[config.mk]
export PLATFORM = asap7
export DESIGN_NAME = qsfp_sb_multi_port_mgr
export DESIGN_NICKNAME = d
export VERILOG_FILES = /design/src/rtl/qsfp_sb_multi_port_mgr.sv
export SDC_FILE = /design/constraint.sdc
export NUM_CORES = 1
export LEC_CHECK = 0
export BUFFER_PORTS_ARGS = -buffer_cell BUFx2_ASAP7_75t_R
export CORE_MARGIN = 1
export CORE_UTILIZATION = 30
export CORNER = TC
export DETAILED_ROUTE_END_ITERATION = 8
export HOLD_SLACK_MARGIN = 2.0
export PLACE_DENSITY = 0.46
export SLEW_MARGIN = 20
export SYNTH_ARGS = -nofsm -noshare
export SYNTH_HDL_FRONTEND = slang
export SYNTH_SLANG_ARGS = --single-unit
export TNS_END_PERCENT = 100
[constraint.sdc]
# times in ps, capacitances in fF
create_clock -name clk -period 440 [get_ports clk]
set_input_delay 44 -clock clk [delete_from_list [all_inputs] [get_ports clk]]
set_output_delay 44 -clock clk [all_outputs]
set_load 0.5 [all_outputs]
[src/rtl/qsfp_sb_multi_port_mgr.sv]
// qsfp_sb_multi_port_mgr
// Multi-cage QSFP sideband sequencer. On each pass it walks every cage,
// selects the cage through two I2C mux writes and then either configures the
// sideband IO expander (init pass) or reads it back and reacts to module
// insertion/removal (scan pass). All I2C traffic goes through one shared
// command engine using a single ISSUE -> WAIT -> GAP sequence, with a WAIT
// timeout that flags the offending port and moves on to the next one.
module qsfp_sb_multi_port_mgr #(
    parameter int unsigned                NUM_PORTS      = 2,
    parameter logic [8*NUM_PORTS-1:0]     MUX0_VALUES    = {8'h00, 8'h01},
    parameter logic [8*NUM_PORTS-1:0]     MUX1_VALUES    = {8'h01, 8'h00},
    parameter logic [7:0]                 SB_DEV_ID      = 8'h40,
    parameter logic [15:0]                DELAY_CYCLES   = 16'h0400,
    parameter logic [19:0]                TIMEOUT_CYCLES = 20'hF_FFFF
) (
    input  logic                 clk,
    input  logic                 rst,
    input  logic                 start,
    input  logic                 init,
    input  logic [NUM_PORTS-1:0] lpmode,
    output logic                 complete,
    output logic                 busy,
    output logic [NUM_PORTS-1:0] port_present,
    output logic [NUM_PORTS-1:0] port_intl,
    output logic [NUM_PORTS-1:0] port_err,
    output logic [7:0]           dbg_cstate,
    output logic                 IO_CONTROL_PULSE,
    output logic                 IO_CONTROL_RW,
    output logic [7:0]           IO_CONTROL_ID,
    output logic [7:0]           IO_ADDR_ADDR,
    output logic [7:0]           IO_WDATA_WDATA,
    input  logic [7:0]           IO_RDATA_RDATA,
    input  logic                 IO_CONTROL_CMPLT
);

    localparam int unsigned    PW        = (NUM_PORTS > 1) ? $clog2(NUM_PORTS) : 1;
    localparam logic [PW-1:0]  LAST_PORT = PW'(NUM_PORTS - 1);

    // I2C addresses of the two cage-select muxes.
    localparam logic [7:0] MUX0_ID = 8'hE0;
    localparam logic [7:0] MUX1_ID = 8'hE4;

    // Sideband IO expander registers: input, output, configuration.
    localparam logic [7:0] REG_IN  = 8'h00;
    localparam logic [7:0] REG_OUT = 8'h01;
    localparam logic [7:0] REG_CFG = 8'h03;

    typedef enum logic [2:0] {
        ST_IDLE  = 3'd0,
        ST_ISSUE = 3'd1,
        ST_WAIT  = 3'd2,
        ST_GAP   = 3'd3,
        ST_DONE  = 3'd4
    } state_t;

    // Which command the shared ISSUE/WAIT/GAP sequence is currently running.
    typedef enum logic [2:0] {
        CMD_MUX0 = 3'd0,
        CMD_MUX1 = 3'd1,
        CMD_OUT  = 3'd2,
        CMD_CFG  = 3'd3,
        CMD_READ = 3'd4,
        CMD_EN   = 3'd5
    } cmd_t;

    state_t               r_state;
    state_t               w_next_state;
    cmd_t                 r_cmd;
    logic [PW-1:0]        r_port;
    logic                 r_init;
    logic                 r_port_done;
    logic                 r_en_insert;
    logic [19:0]          r_wait_cnt;
    logic [15:0]          r_gap_cnt;
    logic [NUM_PORTS-1:0] r_prsnt_l;
    logic [NUM_PORTS-1:0] r_present;
    logic [NUM_PORTS-1:0] r_intl;
    logic [NUM_PORTS-1:0] r_err;
    logic                 r_pulse;
    logic                 r_rw;
    logic [7:0]           r_id;
    logic [7:0]           r_addr;
    logic [7:0]           r_wdata;

    logic                 w_accept;
    logic                 w_cmplt;
    logic                 w_timeout;
    logic                 w_gap_done;
    logic                 w_last_port;
    logic [7:0]           w_mux0_val;
    logic [7:0]           w_mux1_val;
    logic [7:0]           w_en_wdata;
    logic                 w_unused_rd;

    assign w_mux0_val  = MUX0_VALUES[{r_port, 3'b000} +: 8];
    assign w_mux1_val  = MUX1_VALUES[{r_port, 3'b000} +: 8];
    // Insertion enables the cage with the host's LPMODE choice in bit 0.
    assign w_en_wdata  = r_en_insert ? {7'h08, lpmode[r_port]} : 8'h00;
    // Only the INTL (bit 1) and MODPRSTL (bit 2) inputs matter here.
    assign w_unused_rd = ^{IO_RDATA_RDATA[7:3], IO_RDATA_RDATA[0]};

    assign busy             = (r_state != ST_IDLE);
    assign complete         = (r_state == ST_DONE);
    assign dbg_cstate       = {5'd0, r_state};
    assign port_present     = r_present;
    assign port_intl        = r_intl;
    assign port_err         = r_err;
    assign IO_CONTROL_PULSE = r_pulse;
    assign IO_CONTROL_RW    = r_rw;
    assign IO_CONTROL_ID    = r_id;
    assign IO_ADDR_ADDR     = r_addr;
    assign IO_WDATA_WDATA   = r_wdata;

    // State register.
    always_ff @(posedge clk) begin
        if (rst) begin
            r_state <= ST_IDLE;
        end else begin
            r_state <= w_next_state;
        end
    end

    // Next-state logic and the per-cycle decisions shared with the datapath.
    // NOTE: every signal driven here gets a default first so no path leaves it
    // unassigned; a missing default would infer a latch.
    always_comb begin
        w_next_state = r_state;
        w_accept     = 1'b0;
        w_cmplt      = 1'b0;
        w_timeout    = 1'b0;
        w_gap_done   = ({1'b0, r_gap_cnt} + 17'd1) >= {1'b0, DELAY_CYCLES};
        w_last_port  = (r_port == LAST_PORT);
        case (r_state)
            ST_IDLE: begin
                if (start) begin
                    w_accept     = 1'b1;
                    w_next_state = ST_ISSUE;
                end
            end
            ST_ISSUE: begin
                w_next_state = ST_WAIT;
            end
            ST_WAIT: begin
                // A completion on the expiry cycle still counts as success.
                if (IO_CONTROL_CMPLT) begin
                    w_cmplt      = 1'b1;
                    w_next_state = ST_GAP;
                end else if (r_wait_cnt == TIMEOUT_CYCLES) begin
                    w_timeout    = 1'b1;
                    w_next_state = ST_GAP;
                end
            end
            ST_GAP: begin
                if (w_gap_done) begin
                    w_next_state = (r_port_done && w_last_port) ? ST_DONE : ST_ISSUE;
                end
            end
            ST_DONE: begin
                w_next_state = ST_IDLE;
            end
            default: begin
                w_next_state = ST_IDLE;
            end
        endcase
    end

    // Command datapath: command selection, counters, I2C fields, port status.
    always_ff @(posedge clk) begin
        if (rst) begin
            r_cmd       <= CMD_MUX0;
            r_port      <= '0;
            r_init      <= 1'b0;
            r_port_done <= 1'b0;
            r_en_insert <= 1'b0;
            r_wait_cnt  <= '0;
            r_gap_cnt   <= '0;
            r_prsnt_l   <= '1;
            r_present   <= '0;
            r_intl      <= '0;
            r_err       <= '0;
            r_pulse     <= 1'b0;
            r_rw        <= 1'b0;
            r_id        <= '0;
            r_addr      <= '0;
            r_wdata     <= '0;
        end else begin
            r_pulse <= 1'b0;
            case (r_state)
                ST_IDLE: begin
                    if (w_accept) begin
                        r_init      <= init;
                        r_port      <= '0;
                        r_cmd       <= CMD_MUX0;
                        r_port_done <= 1'b0;
                    end
                end
                ST_ISSUE: begin
                    r_pulse    <= 1'b1;
                    r_wait_cnt <= '0;
                    case (r_cmd)
                        CMD_MUX0: {r_rw, r_id, r_addr, r_wdata} <= {1'b0, MUX0_ID, w_mux0_val, w_mux0_val};
                        CMD_MUX1: {r_rw, r_id, r_addr, r_wdata} <= {1'b0, MUX1_ID, w_mux1_val, w_mux1_val};
                        CMD_OUT:  {r_rw, r_id, r_addr, r_wdata} <= {1'b0, SB_DEV_ID, REG_OUT, 8'h00};
                        CMD_CFG:  {r_rw, r_id, r_addr, r_wdata} <= {1'b0, SB_DEV_ID, REG_CFG, 8'h06};
                        CMD_READ: {r_rw, r_id, r_addr, r_wdata} <= {1'b1, SB_DEV_ID, REG_IN, 8'h00};
                        CMD_EN:   {r_rw, r_id, r_addr, r_wdata} <= {1'b0, SB_DEV_ID, REG_OUT, w_en_wdata};
                        default:  {r_rw, r_id, r_addr, r_wdata} <= '0;
                    endcase
                end
                ST_WAIT: begin
                    r_wait_cnt <= r_wait_cnt + 20'd1;
                    r_gap_cnt  <= '0;
                    if (w_cmplt) begin
                        case (r_cmd)
                            CMD_MUX0: r_cmd <= CMD_MUX1;
                            CMD_MUX1: r_cmd <= r_init ? CMD_OUT : CMD_READ;
                            CMD_OUT:  r_cmd <= CMD_CFG;
                            CMD_CFG: begin
                                r_port_done       <= 1'b1;
                                r_prsnt_l[r_port] <= 1'b1;
                                r_err[r_port]     <= 1'b0;
                            end
                            CMD_READ: begin
                                // NOTE: non-blocking updates mean the edge test
                                // below still sees the previous r_prsnt_l value,
                                // which is exactly what insertion/removal needs.
                                r_intl[r_port]    <= ~IO_RDATA_RDATA[1];
                                r_err[r_port]     <= 1'b0;
                                r_prsnt_l[r_port] <= IO_RDATA_RDATA[2];
                                r_present[r_port] <= ~IO_RDATA_RDATA[2];
                                if (r_prsnt_l[r_port] && !IO_RDATA_RDATA[2]) begin
                                    r_en_insert <= 1'b1;
                                    r_cmd       <= CMD_EN;
                                end else if (!r_prsnt_l[r_port] && IO_RDATA_RDATA[2]) begin
                                    r_en_insert <= 1'b0;
                                    r_cmd       <= CMD_EN;
                                end else begin
                                    r_port_done <= 1'b1;
                                end
                            end
                            default: r_port_done <= 1'b1;
                        endcase
                    end else if (w_timeout) begin
                        // Abandon the rest of this port; its status stays as is.
                        r_err[r_port] <= 1'b1;
                        r_port_done   <= 1'b1;
                    end
                end
                ST_GAP: begin
                    r_gap_cnt <= r_gap_cnt + 16'd1;
                    if (w_gap_done && r_port_done) begin
                        r_port_done <= 1'b0;
                        r_cmd       <= CMD_MUX0;
                        if (w_last_port) begin
                            // Leave the bus fields quiet between passes.
                            r_rw    <= 1'b0;
                            r_id    <= '0;
                            r_addr  <= '0;
                            r_wdata <= '0;
                        end else begin
                            r_port <= r_port + PW'(1);
                        end
                    end
                end
                default: begin
                end
            endcase
        end
    end

endmodule
After elaboration in Yosys (flattened, before gate mapping)
Index checks and enable logic that the tools add are counted.

Output and inout port bits: 42. Logic and storage cells: 151. Register bits after elaboration: 80.

Reductions and logical operators: 32. Bitwise gates (word level): 6. Add/sub/neg operators: 4. Eq/ne operators: 24. $lt $le $gt $ge: 3. Muxes and demuxes: 63. Shift-type cells: 2.

Operators with widths (count): $pmux W8 S4 (2); $pmux W8 S2 (3); $pmux W20 S2 (1); $mux W3 (11); $pmux W16 S2 (1); $shiftx A16 B5 Y8 const A (2); $mux W1 (26); $pmux W3 S4 (2); $pmux W8 S3 (1); $add A20 B1 Y20 const B (1); $eq A20 B20 Y1 const B (1); $reduce_and A3 Y1 (6); $add A16 B1 Y17 const B (1); $ge A17 B11 Y1 const B (1); $add A16 B1 Y16 const B (1); $mux W8 (2); $ne A2 B2 Y1 const B (7); $reduce_bool A2 Y1 (7); $eq A3 B2 Y1 const B (4); $ne A4 B4 Y1 const B (3); $eq A3 B3 Y1 const B (3); $ne A3 B3 Y1 const B (3); $pmux W3 S3 (1); $reduce_and A7 Y1 (1); 26 further kinds (43).

Logic depth before layout (Yosys ltp)
Gate-level depths: netlist of the first run.

Depth after elaboration: 9. Depth in mapped cells: 9. Gate-level depth less buffers: 7.

Least setup slack after synthesis of the first run
No wires, ideal clock.

Path type: register to register. From: register r_wait_cnt[4]. To: register r_port_done. Data arrival time: 330.0 ps. Path slack: 88.9 ps. Stages on the path, launching flop included: 8. Period minus slack after synthesis: 351.1 ps. Setup time: 21.1 ps. Cell sequence: DFFHQNx1 OR3x1 OR4x1 OR4x1 OR3x1 OA211x2 OR4x1 AOI211x1.

Longest elaborated chain between the ends: 6.

RTL lines: start: declaration (line 73) `logic [19:0] r_wait_cnt;`; start signal: assignment (line 211) `r_wait_cnt <= r_wait_cnt + 20'd1;`; $eq A20 B20 Y1 (line 148) `end else if (r_wait_cnt == TIMEOUT_CYCLES) begin`; $mux W1 (line 148); $mux W1 (line 145) `if (IO_CONTROL_CMPLT) begin`; $mux W1 (line 133) `case (r_state)`; $ne A3 B3 Y1 (no source line); $reduce_and A7 Y1 (no source line); end signal: assignment (line 173) `r_port_done <= 1'b0;`; end signal: assignment (line 194) `r_port_done <= 1'b0;`; end signal: assignment (line 219) `r_port_done <= 1'b1;`; end: declaration (line 71) `logic r_port_done;`.

Every way passes these cells. A chain may end at the register's enable or synchronous reset.

Worst setup path in the final report of the first run
From: register r_wait_cnt[0]. To: register r_port_done.

The elaborated chain is that of the path after synthesis.

==> summary.md, run 1 <==
| Metric | Value |
|---|---|
| Max-cap violations | 0 |
| Slew HR | 0.5777 |
| Largest net degree at the start of global routing | 20 |
| Placed inst area | between 50 and 60 sq um |
| Final Critical Period | between 300 and 400 ps |
| Core Region | around 170 sq um |
| Post-CTS Setup Inserts | 0 |
| Final HPWL DP | between 700 and 800 microns |
| Setup tns final | 0 ps |
| GP Congestion | approximately 0.53 |
| Class of the tightest hold or removal check | primary input to flip-flop |
| # IOs | between 50 and 60 |
| Vias in the first global route | between 3000 and 4000 |
| Initial Utilization | 0.3037 |
| Skew-Pair Late Insertion Delay | between 60 and 70 ps |
| Max VDD drop | about 1700 uV |
| Worst clock skew | a little over 4 ps |
| Yosys Warn Count | 1 |
| Sink Count | 63 |
| # rows | 48 |
| RSZ-0062 raised after global routing | no |
| I/O Buffers | 31 |
| # resized after CTS | 0 |
| Design Power | approximately 490 uW |
| Vias/cell | ~6.5 |
| Sequential fraction of the synthesis area | 0.3587 |
| Slowest CP cell | DFFHQNx1 |
| H-tree Lvls | 3 |
| Post-synthesis cell count | approximately 430 |
| Critical path launch point type | flip-flop |
| Top_reg_cell synth | DFFHQNx1 |
| Pwr dens | ~8700 nW/um^2 |
| FMAX | roughly 2700 MHz |
| Total CTS buffers | 9 |
| Inst Count DP | between 500 and 600 |
| Mapped Area | just over 50 sq um |
| # diodes | 0 |
| Status | completed |
| Cts hold-fix bufs | 0 |
| Final layout net count | around 480 |
| Worst Path Buf+Inv | 0 |
| Final hold vios | 0 |
| Final Setup Violations | 0 |
| Area of the multi-input gates | 27.96 sq um |
| Pleak | approximately 51 nW |
| Non-Filler Instances | around 560 |
| Mean routed wirelength per cell | 1.846 microns |
| Critical path data arrival time | roughly 420 ps |
| Netlist cell types | 26 |
| Slowest stage delay, CP | ~73 ps |
| Worst Max-Slew Pin Slew | approximately 140 ps |
| Ys async rst share | 0 |
| Crit path kind | flip-flop to flip-flop |
| GRT overflow | 0 |
| Mean Syn Cell Area | 0.1186 sq um |
| First-pass GRT wire length | ~1.7 mm |
| Share of layout cells above drive strength 1 | 0.2628 |
| Crit-path cells | OR4x1 > OR4x1 > OR4x1 > OR3x1 > OA211x2 > OR4x1 > AOI211x1 |
| Area Overhead vs Synth | 11.16% |
| Die extent in x | between 15 and 20 microns |
| WL final | 1.041 mm |
| Vias | 3654 |
| GR Util All Layers | 0.05742 |
| Die extent in y | between 15 and 20 microns |
| Die area | around 230 sq um |
| DRT iter0 DRCs | 67 |
| Clock slew at the register clock pins of the worst setup and hold paths | 22 ps |
| CTS tree | built |
| Final Cell Area | between 50 and 60 sq um |
| Slew Limit Fails | 0 |
| Top delay family on crit path | simple AND/OR/NAND/NOR gates |
| Worst setup EP type | flip-flop |
| Worst endpoint required time | just under 500 ps |
| Post-route ant nets | 0 |
| CTS root buf | BUFx4 |
| Yosys reg bits | 63 |
| Period utilization | 0.8382 |
| CTS max path bufs | 2 |
| Fillers | ~850 |
| Crit path top cell by count | OR4x1 |
| Register area | 18.37 sq um |
| DRC | 0 |
| CP max FO | 6 |
| First-pass DRT Iterations | 3 |
## synth_stat cells, types with 3 or more instances
master	count	area share
AND2x2	20	0.034
AND3x1	20	0.034
AND4x1	6	0.012
AO21x1	26	0.044
AOI21x1	19	0.043
BUFx2	40	0.057
DFFHQNx1	63	0.36
INVx1	44	0.038
NAND2x1	33	0.056
NOR2x1	27	0.046
OA211x2	17	0.039
OA21x2	15	0.030
OAI21x1	11	0.025
OR2x2	6	0.010
OR3x1	49	0.084
OR4x1	15	0.030
OR5x1	4	0.0091
XNOR2x2	4	0.013
XOR2x2	3	0.0094
## power by group
| part | internal [mW] | total [mW] | leakage [nW] | switching (mW) |
|---|---|---|---|---|
| logic | 0.0691 | 0.158 | 35.2 | 0.0891 |
| clock network | 0.0710 | 0.134 | 2.24 | 0.0627 |
| registers | 0.191 | 0.203 | 13.8 | 0.0117 |
| total | 0.331 | 0.495 | 51.3 | 0.164 |
## cells by family (layout without fill, tap and decap cells)
kind of cell / after synthesis / in the layout / synth area share
buffers and inverters: 84 / 102 / 0.09451
and+or+nand+nor: 184 / 184 / 0.3274
other: 1 / 19 / 0.0008540
DFF: 63 / 63 / 0.3587
xor gates and xnor gates: 7 / 7 / 0.02192
AOI/OAI and AO/OA: 93 / 93 / 0.1967
## final timing paths
path	from	endpoint	slack [ps]	depth (start not counted)
worst max-delay path	r_wait_cnt[0]	r_port_done	71	7
worst min-delay path	init	r_init	17	3
worst max register to register	r_wait_cnt[0]	r_port_done	71	7
worst min register to register	IO_CONTROL_ID[5]	IO_CONTROL_ID[5]	63	2
## worst reg2reg max path, stage by stage (launching register included)
cell and delay [ps]:
DFFHQNx1 73, OR4x1 50, OR4x1 51, OR4x1 58, OR3x1 34, OA211x2 35
OR4x1 39, AOI211x1 15
## metal layers
metal,global-route usage,routed length (microns)
M5,0.01920,33
M2,0.1328,475
M3,0.1065,473
M4,0.02245,58
M6,0,0
M7,0,0
## state kept, by name (all words and copies together), names as in the netlist, 2 cells and up
register        cells
r_wait_cnt         20
r_gap_cnt          16
IO_CONTROL_ID       3
r_cmd               3
r_state             3
IO_ADDR_ADDR        2
IO_WDATA_WDATA      2
port_err            2
port_intl           2
port_present        2
r_prsnt_l           2
## metrics by stage
| stage | worst slack, ps | util | hold slack (ps) |
|---|---|---|---|
| after floorplan | 88.88 | - | 60.14 |
| after global placement | 69.54 | 0.3268 | 61.85 |
| after detailed placement | 69.65 | 0.3268 | 62.21 |
| after CTS | 68.88 | 0.3376 | 13.76 |
| after global routing | 57.57 | 0.3376 | 12.34 |
| final | 71.21 | 0.3376 | 16.69 |
## layout by cell type (no fill, tap or decap), types with 9 or more instances in the layout
master,netlist,final
DFFHQNx1,63,63
OR3x1,49,49
INVx1,44,44
NAND2x1,33,33
BUFx2,40,32
NOR2x1,27,27
AO21x1,26,26
AND3x1,20,20
AND2x2,20,20
AOI21x1,19,19
TIELOx1,1,19
OA211x2,17,17
OA21x2,15,15
OR4x1,15,15
OAI21x1,11,11
BUFx3,0,11
BUFx4,0,9
## layout make-up
cell class / instances / area share
Multi-Input combinational cell: 284 / 0.4912
Sequential cell: 63 / 0.3227
Timing Repair Buffer: 42 / 0.05659
Tap cell: 96 / 0.04917
Inverter: 44 / 0.03380
Clock buffer: 15 / 0.03073
Tie cell: 19 / 0.01460
Clock inverter: 1 / 0.001280
No activity file was read; power rests on OpenSTA's default activity.
==> run 2, diff against run 1 <==
Settings changed: ABC_AREA set to 1.
Clock period 440 ps to 340 ps, I/O delays scaled along.
==> summary.md, run 2 <==
| Metric | Value |
|---|---|
| Top-count cell post-synth | INVx1 (was DFFHQNx1) |
| Worst setup EP type | flip-flop (unchanged) |
| Die extent in x | 15.67 microns (was 15.07 microns) |
| M2 usage | 0.1274 (was 0.1328) |
| CTS root buf | BUFx4 (unchanged) |
| Slew HR | 0.6850 (was 0.5777) |
| Setup tns final | 0 ps (unchanged) |
| Yosys reg bits | 63 (unchanged) |
| Sink Count | 63 (unchanged) |
| Crit-path cells | NOR2x1 > AND2x2 > NAND2x2 > NOR2x1 > OAI22x1 > NOR2x1 > AOI21x1 > NAND2x2 > AO21x1 > NOR2x2 (was OR4x1 > OR4x1 > OR4x1 > OR3x1 > OA211x2 > OR4x1 > AOI211x1) |
| Pleak | 57.15 nW (was 51.29 nW) |
| # rows | 50 (was 48) |
| Pwr dens | 9441 nW/um^2 (was 8689 nW/um^2) |
| Area Overhead vs Synth | 12.93% (was 11.16%) |
| Class of the tightest hold or removal check | primary input to flip-flop (unchanged) |
| CTS tree | built (unchanged) |
| Largest net degree at the start of global routing | 23 (was 20) |
| Top_reg_cell synth | DFFHQNx1 (unchanged) |
| Core Region | 183.7 sq um (was 168.7 sq um) |
| Synth top area share | 0.3277 (was 0.3587) |
| Post-synth top cells | 76 x INVx1, 63 x DFFHQNx1, 62 x NOR2x1, 35 x AO21x1, 33 x BUFx2 (was 63 x DFFHQNx1, 49 x OR3x1, 44 x INVx1, 40 x BUFx2, 33 x NAND2x1) |
| Internal reg-to-reg setup slack | 17 ps (was 71 ps) |
| Ranking of synthesized cells by area | DFFHQNx1 33%, NOR2x1 9.7%, INVx1 5.9% (was DFFHQNx1 36%, OR3x1 8.4%, BUFx2 5.7%) |
| Routing usage on M3 | 0.1115 (was 0.1065) |
| CTS max path bufs | 2 (unchanged) |
| Post-synthesis cell count | 491 (was 432) |
| M4 GRT Util | 0.02141 (was 0.02245) |
| RSZ-0062 raised after global routing | no (unchanged) |
| GR Util All Layers | 0.05664 (was 0.05742) |
| Mean Syn Cell Area | 0.1142 sq um (was 0.1186 sq um) |
| Yosys Warn Count | 1 (unchanged) |
| Critical path data arrival time | 373 ps (was 418 ps) |
| Most common cell after layout, fill and taps aside | INVx1 (was DFFHQNx1) |
| Max VDD drop | 2139 uV (was 1737 uV) |
| Hold path cells | 3 (unchanged) |
| Area leader, netlist | DFFHQNx1 (unchanged) |
| Share of layout cells above drive strength 1 | 0.2762 (was 0.2628) |
| Vias | 3793 (was 3654) |
| Worst Max-Slew Pin Slew | 100.8 ps (was 135.1 ps) |
| Status | completed (unchanged) |
| Final hold vios | 0 (unchanged) |
| Crit path kind | flip-flop to flip-flop (unchanged) |
| Clock slew at the register clock pins of the worst setup and hold paths | 22 ps (about the same) |
| Vias in the first global route | 3819 (was 3493) |
| Crit path top cell by count | NOR2x1 (was OR4x1) |
| Post-layout util | 0.3446 (was 0.3376) |
| DRT iter0 DRCs | 62 (was 67) |
| Area of the multi-input gates | 31.16 sq um (was 27.96 sq um) |
| Inst Count DP | 622 (was 548) |
| Critical path launch point type | flip-flop (unchanged) |
| Max-cap violations | 0 (unchanged) |
| Mapped Area | 56.06 sq um (was 51.22 sq um) |
| Die area | 245.5 sq um (was 227.0 sq um) |
| Total CTS buffers | 9 (unchanged) |
| First-pass DRT Iterations | 3 (unchanged) |
| Non-Filler Instances | 643 (was 564) |
| CP max FO | 15 (was 6) |
| Final layout net count | 553 (was 478) |
| Die extent in y | 15.67 microns (was 15.07 microns) |
| I/O Buffers | 31 (unchanged) |
| Sequential fraction of the synthesis area | 0.3277 (was 0.3587) |
| Cells on worst reg2reg path | 10 (was 7) |
| Skew-Pair Late Insertion Delay | 63 ps (about the same) |
| Register area | 18.37 sq um (unchanged) |
| Final Critical Period | 322.7 ps (was 368.8 ps) |
| FMAX | 3099 MHz (was 2712 MHz) |
| Final Setup Violations | 0 (unchanged) |
| DRC | 0 (unchanged) |
| # IOs | 57 (unchanged) |
| Fillers | 925 (was 853) |
| Post-route ant nets | 0 (unchanged) |
| H-tree Lvls | 3 (unchanged) |
| # diodes | 0 (unchanged) |
| Slowest stage delay, CP | 68 ps (was 73 ps) |
| Top Registers | r_wait_cnt: 20 flops, r_gap_cnt: 16 flops (unchanged) |
| Commonest cells after routing, fill and taps aside | 76 x INVx1, 63 x DFFHQNx1, 62 x NOR2x1 (was 63 x DFFHQNx1, 49 x OR3x1, 44 x INVx1) |
| Period utilization | 0.9492 (was 0.8382) |
| Initial Utilization | 0.3052 (was 0.3037) |
| Mean routed wirelength per cell | 1.667 microns (was 1.846 microns) |
| GP Congestion | 0.5251 (was 0.5265) |
| WL final | 1.072 mm (was 1.041 mm) |
| Largest register FFs | 20 (unchanged) |
| Vias/cell | 5.899 (was 6.479) |
| Largest Register | r_wait_cnt (unchanged) |
| Slowest CP cell | DFFHQNx1 (unchanged) |
| Netlist cell types | 32 (was 26) |
| Ys async rst share | 0 (unchanged) |
| GRT overflow | 0 (unchanged) |
| Global route hottest layer | M2 (unchanged) |
| Final HPWL DP | 835.9 microns (was 752.9 microns) |
| Slew Limit Fails | 0 (unchanged) |
| Worst endpoint required time | 390 ps (was 489 ps) |
| # resized after CTS | 0 (unchanged) |
| First-pass GRT wire length | 1.787 mm (was 1.662 mm) |
| Worst clock skew | 3.701 ps (was 4.121 ps) |
## run 2: metal layers
metal	up-vias	wire length [microns]
M1	1637	-
M3	108	510
M7	-	0
M6	0	0
M5	0	33
M2	2001	479
M4	47	48
## run 2: cell type report
type,instances,area share
clock buffers,13,0.02971
clock inverters,3,0.003455
inverters,81,0.05758
multi-input cells,310,0.4922
flip-flops and latches,63,0.2902
well taps,100,0.04606
tie cells,19,0.01313
repair buffers,54,0.06771
## run 2: logic make-up after synthesis
group / Yosys count / share of synthesized area
buffers and inverters: 117 / 0.1157
flip-flops: 63 / 0.3277
AO/OA/AOI/OAI: 118 / 0.2281
XOR/XNOR: 2 / 0.005722
AND/OR/NAND/NOR: 190 / 0.3220
other: 1 / 0.0007802
## run 2: what timing repair did
action / CTS / global route
setup buffers: 0 / 2
hold buffers: 3 / 0
endpoints found under the hold margin: 4 / 0
endpoints found under the setup margin: 0 / 5
## run 2: worst paths after layout
kind	start	end
setup / recovery	r_gap_cnt[3]	IO_ADDR_ADDR[0]
setup reg to reg	r_gap_cnt[3]	IO_ADDR_ADDR[0]
hold / removal	IO_RDATA_RDATA[2]	port_present[1]
hold reg to reg	port_err[1]	port_err[1]
## run 2: critical path: cells and delay by family, from the launching register on
family | cells | cell delay [ps]
AOI/OAI and AO/OA | 3 | 79
and+or+nand+nor | 7 | 159
DFF | 1 | 68
## run 2: stage by stage
step | power, mW | worst slack [ps] | hold WS [ps] | instance area, sq um
after floorplan | 0.3835 | 29.92 | 41.13 | 56.85
after global placement | 0.4121 | 12.19 | 52.96 | 60.81
after detailed placement | 0.4118 | 10.40 | 53.05 | 60.81
after CTS | 0.6040 | 9.817 | 12.68 | 63.13
after global routing | 0.6209 | 0.6856 | 10.73 | 63.31
final | 0.5977 | 17.27 | 13.86 | 63.31
## run 2: power by group
| part | internal, mW | switching (mW) | leakage [nW] |
|---|---|---|---|
| Clock | 0.110 | 0.0857 | 2.77 |
| Combinational | 0.0590 | 0.0917 | 40.5 |
| Sequential | 0.240 | 0.0112 | 13.9 |
| Total | 0.409 | 0.189 | 57.1 |
